$ cat src/rtl/hedios_pkg.sv
// Shared definitions for the HEDIOS serial blocks: packet field widths and
// the TX arbiter FSM encoding.
package hedios_pkg;

  localparam int CMD_W   = 8;
  localparam int DATA_W  = 32;
  localparam int STALL_W = 16;

  typedef enum logic {
    ST_IDLE = 1'b0,
    ST_SEND = 1'b1
  } tx_arb_state_t;

endpackage

$ cat src/rtl/hedios_rr_select.sv
// Round-robin search: first set bit of i_valid, starting one past i_last and
// wrapping modulo N. Purely combinational.
module hedios_rr_select #(
  parameter  int N  = 3,
  localparam int IW = $clog2(N)
) (
  input  logic [N-1:0]  i_valid,
  input  logic [IW-1:0] i_last,
  output logic          o_found,
  output logic [IW-1:0] o_index
);

  logic [IW:0]   w_sum;
  logic [IW-1:0] w_cand;

  // i runs to N so the last winner is picked only when it is the sole valid one.
  always_comb begin
    o_found = 1'b0;
    o_index = '0;
    w_sum   = '0;
    w_cand  = '0;
    for (int i = 1; i <= N; i++) begin
      w_sum  = {1'b0, i_last} + (IW+1)'(i);
      w_cand = (w_sum >= (IW+1)'(N)) ? IW'(w_sum - (IW+1)'(N)) : w_sum[IW-1:0];
      if (!o_found && i_valid[w_cand]) begin
        o_found = 1'b1;
        o_index = w_cand;
      end
    end
  end

endmodule

$ cat src/rtl/hedios_tx_arbiter.sv
// Round-robin arbiter feeding one serial TX queue: captures a packet from a
// requester in IDLE, then presents it in SEND until the queue accepts it.
module hedios_tx_arbiter
  import hedios_pkg::*;
#(
  parameter  int REQ_COUNT   = 3,
  parameter  int STALL_LIMIT = 1024,
  localparam int IDW         = $clog2(REQ_COUNT)
) (
  input  logic                               clk,
  input  logic                               rst,
  input  logic [REQ_COUNT-1:0]               req_valid,
  input  logic [REQ_COUNT-1:0][CMD_W-1:0]    req_command,
  input  logic [REQ_COUNT-1:0][DATA_W-1:0]   req_data,
  output logic [REQ_COUNT-1:0]               req_ready,
  input  logic                               tx_full,
  output logic [CMD_W-1:0]                   tx_command,
  output logic [DATA_W-1:0]                  tx_data,
  output logic                               tx_push_packet,
  output logic [IDW-1:0]                     grant_id,
  output logic                               busy,
  output logic                               stall_flag
);

  // Handshake: req_ready is a one-cycle capture strobe raised only in IDLE for
  // the selected valid requester; tx_push_packet fires when SEND meets !tx_full.
  tx_arb_state_t     r_state;
  tx_arb_state_t     w_next_state;
  logic [IDW-1:0]    r_grant;
  logic [CMD_W-1:0]  r_cmd;
  logic [DATA_W-1:0] r_data;
  logic [STALL_W-1:0] r_stall_cnt;
  logic              w_found;
  logic [IDW-1:0]    w_sel;
  logic              w_capture;

  hedios_rr_select #(.N(REQ_COUNT)) u_rr_select (
    .i_valid (req_valid),
    .i_last  (r_grant),
    .o_found (w_found),
    .o_index (w_sel)
  );

  always_ff @(posedge clk or negedge rst) begin
    if (!rst) r_state <= ST_IDLE;
    else      r_state <= w_next_state;
  end

  // rst gates the strobes so req_ready stays low for the whole reset window.
  always_comb begin
    w_next_state   = r_state;
    w_capture      = 1'b0;
    req_ready      = '0;
    tx_push_packet = 1'b0;
    case (r_state)
      ST_IDLE: begin
        if (rst && w_found) begin
          w_capture        = 1'b1;
          req_ready[w_sel] = 1'b1;
          w_next_state     = ST_SEND;
        end
      end
      ST_SEND: begin
        if (!tx_full) begin
          tx_push_packet = 1'b1;
          w_next_state   = ST_IDLE;
        end
      end
      default: w_next_state = ST_IDLE;
    endcase
  end

  always_ff @(posedge clk or negedge rst) begin
    if (!rst) begin
      r_grant <= IDW'(REQ_COUNT - 1);
      r_cmd   <= '0;
      r_data  <= '0;
    end else if (w_capture) begin
      r_grant <= w_sel;
      r_cmd   <= req_command[w_sel];
      r_data  <= req_data[w_sel];
    end
  end

  // Counts consecutive blocked SEND cycles; any push or IDLE cycle clears it.
  always_ff @(posedge clk or negedge rst) begin
    if (!rst) begin
      r_stall_cnt <= '0;
    end else if (r_state == ST_SEND && tx_full) begin
      if (r_stall_cnt != {STALL_W{1'b1}}) r_stall_cnt <= r_stall_cnt + 1'b1;
    end else begin
      r_stall_cnt <= '0;
    end
  end

  assign tx_command = r_cmd;
  assign tx_data    = r_data;
  assign grant_id   = r_grant;
  assign busy       = (r_state == ST_SEND);
  assign stall_flag = (r_stall_cnt >= STALL_W'(STALL_LIMIT));

endmodule
$ cat config.mk
export PLATFORM = ihp-sg13g2
export DESIGN_NAME = hedios_tx_arbiter
export DESIGN_NICKNAME = d
export VERILOG_FILES = /design/src/rtl/hedios_pkg.sv /design/src/rtl/hedios_rr_select.sv /design/src/rtl/hedios_tx_arbiter.sv
export SDC_FILE = /design/constraint.sdc
export NUM_CORES = 1
export LEC_CHECK = 0
export CAP_MARGIN = 40
export CORE_MARGIN = 25
export CORE_UTILIZATION = 38
export DETAILED_ROUTE_END_ITERATION = 16
export DONT_BUFFER_PORTS = 1
export HOLD_SLACK_MARGIN = 0.12
export PLACE_DENSITY = 0.57
export SYNTH_ARGS = -nofsm -noshare
export SYNTH_HDL_FRONTEND = slang
export SYNTH_SLANG_ARGS = --single-unit
$ cat constraint.sdc
create_clock -name clk -period 3.8 [get_ports clk]
set_input_delay 1.14 -clock clk [delete_from_list [all_inputs] [get_ports clk]]
set_output_delay 1.14 -clock clk [all_outputs]
set_load 0.02 [all_outputs]
==> results of run 1 <==
[cells in the mapped netlist (4+ instances only)]
master and count:
inv_1 32, buf_4 5, buf_1 38, dfrbpq_1 59
nand2b_1 23, a21oi_1 34, nand4_1 41, nand2_1 23
a21o_1 24, and2_1 25, buf_2 18, or2_1 4
or3_1 7, a221oi_1 45, nor2b_1 5, or4_1 19
o21ai_1 30, nor2_1 9, nand3_1 21, nor3_1 28
nor4_1 4
[routing by layer]
layer,track usage,routed length [um],up-vias
Metal5,0,29,-
Metal4,0.00136,939,6
Metal3,0.114,8760,162
Metal2,0.204,11300,1913
Metal1,-,-,1964
[power groups by stage]
stage               sequential (mW)  combinational [mW]  clock (mW)
global placement               1.33               0.403           0
global route                   1.33               0.469       0.917
finish                         1.31               0.416       0.876
CTS                            1.32               0.413       0.887
floorplan                      1.25               0.341           0
detailed placement             1.32               0.415           0
[final cells by class]
cell class	instances	area [sq um]	share of cell area
Multi-Input combinational cell	354	3770	0.467
Clock buffer	17	749	0.0928
Inverter	32	174	0.0216
Sequential cell	59	2890	0.358
Clock inverter	5	27.2	0.00337
Timing Repair Buffer	64	464	0.0575
[flip-flops by register name, indices dropped and copies added, names as in the netlist]
register / flops
tx_data: 32
r_stall_cnt: 16
busy: 1
grant_id: 2
tx_command: 8
[stage by stage]
stage	utilization	cell area (sq um)
3_5_place_dp	0.387	7300
2_1_floorplan	-	7390
3_3_place_gp	0.387	7300
6_report	0.428	8080
5_1_grt	0.428	8080
4_1_cts	0.428	8080
[final timing paths]
kind                                 start         endpoint  slack [ns]  cells past startpoint
max                                    rst     req_ready[2]        0.75                      3
min                        r_stall_cnt[15]  r_stall_cnt[15]        0.31                      2
max reg2reg                    grant_id[0]       tx_data[9]        2.11                      7
min reg2reg                r_stall_cnt[15]  r_stall_cnt[15]        0.31                      2
max in group asynchronous              rst    tx_command[2]        2.80                      0
min in group asynchronous              rst      tx_data[20]        0.95                      0
[worst register-to-register path: stages (launching register included)]
cell	delay (ns)
dfrbpq_1	0.33
nor2b_1	0.16
a221oi_1	0.22
buf_1	0.23
buf_1	0.20
buf_1	0.19
or4_1	0.14
nand4_1	0.10
[cell families (layout without fill, tap and decap cells)]
kind of cell | count (synthesis) | after routing | share of synthesized area
AOI/OAI and AO/OA | 134 | 134 | 0.210
buffers and inverters | 95 | 118 | 0.0991
and+or+nand+nor | 218 | 218 | 0.295
muxes | 2 | 2 | 0.00491
DFF | 59 | 59 | 0.391
[cells in the final DEF, fill, tap and decap left out, types with 4 or more instances in the layout]
master,instances
buf_1,64
nand3_1,21
or3_1,7
nand4_1,41
a221oi_1,45
nor3_1,28
or2_1,4
o21ai_1,30
buf_16,16
and2_1,25
or4_1,19
nor2_1,9
a21o_1,24
nand2_1,23
inv_1,37
a21oi_1,34
nor4_1,4
nor2b_1,5
nand2b_1,23
dfrbpq_1,59
==> impl_metrics.tcl, run 1 <==
set metrics [dict create \
    p_int_mw 1.88 \
    track_usage 0.0775 \
    max_slew_margin 0.859 \
    cts.clk_slew.worst_paths_ns 0.03 \
    pre_cts_ws_ns 0.676 \
    yosys.cell_types.count 30 \
    worst_hold_slack_ns 0.310 \
    num_io_pins 174 \
    critPathRequiredTime_ns 2.66 \
    yosysTopAreaCellShare 0.391 \
    finish.net_count 654 \
    yosysTopAreaCell "dfrbpq_1" \
    cts_tree "built" \
    avgSynthCellArea_sq_um 14.6 \
    clock_sinks 59 \
    crit_buf_inv 0 \
    fin_ws_ns 0.754 \
    drive_above_1_share 0.0395 \
    crit_chain "nand2b_1 -> nor3_1 -> and2_1" \
    cts-resized-gates 0 \
    cp_max_fo 61 \
    grt_max_degree 62 \
    end_kind "primary output" \
    synth_fp_nets 634 \
    ant_nets 0 \
    die_area_sq_mm 0.0359 \
    cts_setup_buffers 0 \
    crit_family "simple AND/OR/NAND/NOR gates" \
    via_per_inst 7.62 \
    slowest_stage "nor3_1" \
    die_h_um 189 \
    cts_buffers 17 \
    fin_tns_setup_ns 0 \
    max_cap_viol_count 0 \
    drv_slew 0 \
    p_seq_frac 0.503 \
    cts_buffer_depth 2 \
    fp.dieW_um 189 \
    p_sw_frac 0.278 \
    wire_per_inst_um 39.6 \
    cts-root-buf "buf_8" \
    switchingPower_mw 0.721 \
    power_mw 2.60 \
    clkPwrFrac 0.337 \
    dr_total_vias 4045 \
    finalCriticalPeriod_ns 3.05 \
    dp_hpwl_mm 17.0 \
    tap_cells 0 \
    wl_mm 21.0 \
    netlist_area_sq_mm 0.00739 \
    synth.area.top_cells "dfrbpq_1 39%, a221oi_1 8.8%, nand4_1 6.0%" \
    ys_warn_count 1 \
    cp.arrival_ns 1.91 \
    post-route-period-util 0.802 \
    combPwrFrac 0.160 \
    finalSetupViolCount 0 \
    violations "max-fanout violations" \
    tightest_slew_ns 0.353 \
    h-tree-depth 4 \
    fanout_violations 1 \
    worstSetupStartpointType "primary input" \
    antenna_found_initial 0 \
    gp_congestion 0.581 \
    leakagePower_nw 715 \
    clock_skew_ns 0.00607 \
    grt_pass1_vias 3975 \
    drc 0 \
    fin_cells 531 \
    first_pass_iters 5 \
    core_sq_mm 0.0189 \
    cpPeakStageDelay_ns 0.35 \
    finalHoldViolations 0 \
    rows 36 \
    max_freq_mhz 328 \
    port_buffers 0 \
    status "finished with violations" \
    start_util 0.392 \
    synth-main-ff-cell "dfrbpq_1" \
    synth_seq_cells 59 \
    clk_latency_ns 0.29 \
    dp.cells 509 \
    vdd_drop_max_v 0.00209 \
    syn2layout_area_growth_pct 9.23 \
    p_per_area_mw_per_mm2 322 \
    hp-class "reg -> reg" \
    nFillCells 1167 \
    rsz0062_at_grt "false" \
    synth-seq-area-share 0.391 \
    path_class "in -> out" \
    synthCells 508 \
    num_antenna_cells 0 \
    hold_buffers 0 \
    drt_iter0_drc 413 \
    gr-total-overflow 0 \
    grt_pass1_wl_mm 30.5 \
]
(Power assumes the default switching activity.)
==> inputs of run 2 (changes only) <==
==> constraint.sdc (replaced) <==
create_clock -name clk -period 3 [get_ports clk]
set_input_delay 0.9 -clock clk [delete_from_list [all_inputs] [get_ports clk]]
set_output_delay 0.9 -clock clk [all_outputs]
set_load 0.02 [all_outputs]
==> run 2 against run 1 <==
Against the previous run: the flow still finishes with violations (max-fanout violations); flip-flop and latch count unchanged; wire length decreased by 0.79%; total power grew 27%; register-to-register slack got worse by 0.83 ns; clock-buffer cell count did not move; critical path depth is 1 higher; global-route usage about the same.
==> impl_metrics.tcl, run 2 (synthesis results as in run 1) <==
set metrics [dict create \
    status "finished with violations" \
    violations "max-fanout violations" \
    start_util 0.392 \
    vdd_drop_max_v 0.00237 \
    wl_mm 20.9 \
    cts-root-buf "buf_8" \
    drv_slew 0 \
    post-route-period-util 0.808 \
    layout_commonest_cell "buf_1" \
    min_to "r_stall_cnt[10]" \
    wire_per_inst_um 39.1 \
    tap_cells 0 \
    num_antenna_cells 0 \
    leakagePower_nw 713 \
    cts_tree "built" \
    critPathRequiredTime_ns 2.10 \
    path_class "in -> out" \
    num_io_pins 174 \
    max_slew_margin 0.872 \
    gr-total-overflow 0 \
    port_buffers 0 \
    die_area_sq_mm 0.0359 \
    fanout_violations 1 \
    timing.rr.start "grant_id[1]" \
    cp_max_fo 28 \
    hold_buffers 0 \
    hold_depth 2 \
    grt_max_degree 62 \
    crit_chain "or2_1 -> a21oi_1 -> nor2_1 -> and2_1" \
    clk_latency_ns 0.29 \
    finalHoldViolations 0 \
    core_sq_mm 0.0189 \
    finish.net_count 657 \
    cts_buffers 17 \
    nFillCells 1176 \
    crit_family "simple AND/OR/NAND/NOR gates" \
    ant_nets 0 \
    cts.clk_slew.worst_paths_ns 0.03 \
    worstSetupStartpointType "primary input" \
    cts-resized-gates 0 \
    drc 0 \
    track_usage 0.0776 \
    tightest_slew_ns 0.322 \
    syn2layout_area_growth_pct 9.52 \
    fin_tns_setup_ns 0 \
    fp.dieW_um 189 \
    gp_congestion 0.563 \
    dp_hpwl_mm 17.0 \
    clock_sinks 59 \
    timing.rr.end "tx_command[2]" \
    rsz0062_at_grt "false" \
    h-tree-depth 4 \
    setup.reg_to_reg.worst_slack_ns 1.28 \
    hp-class "reg -> reg" \
    final_cell_mix "67 x buf_1, 59 x dfrbpq_1, 45 x a221oi_1" \
    antenna_found_initial 0 \
    first_pass_iters 4 \
    power_mw 3.29 \
    clock_skew_ns 0.00574 \
    dr_total_vias 3894 \
    max_cap_viol_count 0 \
    end_kind "primary output" \
    slowest_stage "nor2_1" \
    reg2reg_depth 8 \
    crit_buf_inv 0 \
    grt_pass1_wl_mm 30.8 \
    grt_pass1_vias 3953 \
    drt_iter0_drc 270 \
    via_per_inst 7.29 \
    largest_reg_flops 32 \
    rows 36 \
    drive_above_1_share 0.0393 \
    cts_setup_buffers 0 \
    cp.arrival_ns 1.52 \
    die_h_um 189 \
    cts_buffer_depth 2 \
    cpPeakStageDelay_ns 0.26 \
    max_freq_mhz 413 \
    finalCriticalPeriod_ns 2.42 \
    finalSetupViolCount 0 \
    min-delay-start "r_stall_cnt[10]" \
    p_per_area_mw_per_mm2 406 \
]
run 2: cell types whose count changed in the layout (fill, tap and decap cells not counted):
cell   change
buf_1      +3
run 2: worst max path at each step:
stage | startpoint | end | slack (ns) | cells after the start
finish | req_valid[1] | req_ready[1] | 0.58 | 4
global placement | rst | req_ready[2] | 0.56 | 4
floorplan | req_valid[0] | req_ready[1] | 0.41 | 7
CTS | rst | req_ready[2] | 0.49 | 4
detailed placement | rst | req_ready[2] | 0.50 | 4
global route | rst | req_ready[2] | 0.42 | 4
run 2: stage by stage:
step	instances	utilization	hold WS [ns]	setup WS [ns]	instance area, sq um
4_1_cts	534	0.429	0.320	0.488	8100
5_1_grt	534	0.429	0.351	0.420	8100
3_3_place_gp	512	0.388	0.301	0.556	7320
6_report	534	0.429	0.317	0.577	8100
2_1_floorplan	508	-	0.282	0.408	7390
3_5_place_dp	512	0.388	0.312	0.495	7320
run 2: final cells by class:
| class | count | area (sq um) | share of cell area |
|---|---|---|---|
| multi-input combinational | 354 | 3770 | 0.466 |
| sequential | 59 | 2890 | 0.357 |
| clock buffer | 17 | 749 | 0.0925 |
| timing repair buffer | 67 | 486 | 0.0600 |
| inverter | 32 | 174 | 0.0215 |
| clock inverter | 5 | 27.2 | 0.00336 |
run 2: power breakdown:
group / internal, mW / switching, mW
Clock: 0.801 / 0.299
Sequential: 1.38 / 0.278
Combinational: 0.198 / 0.332
run 2: worst reg2reg max path, stage by stage, from the launching register on:
cell,delay (ns)
dfrbpq_1,0.23
inv_1,0.19
a221oi_1,0.23
buf_1,0.24
buf_1,0.16
buf_1,0.14
buf_1,0.17
or4_1,0.13
nand4_1,0.09
run 2: layer usage:
metal | up-vias | wire length, um | GRT usage
Metal4 | 3 | 564 | 0
Metal2 | 1821 | 11700 | 0.208
Metal5 | - | 7 | 0
Metal3 | 99 | 8600 | 0.113
Metal1 | 1971 | - | -
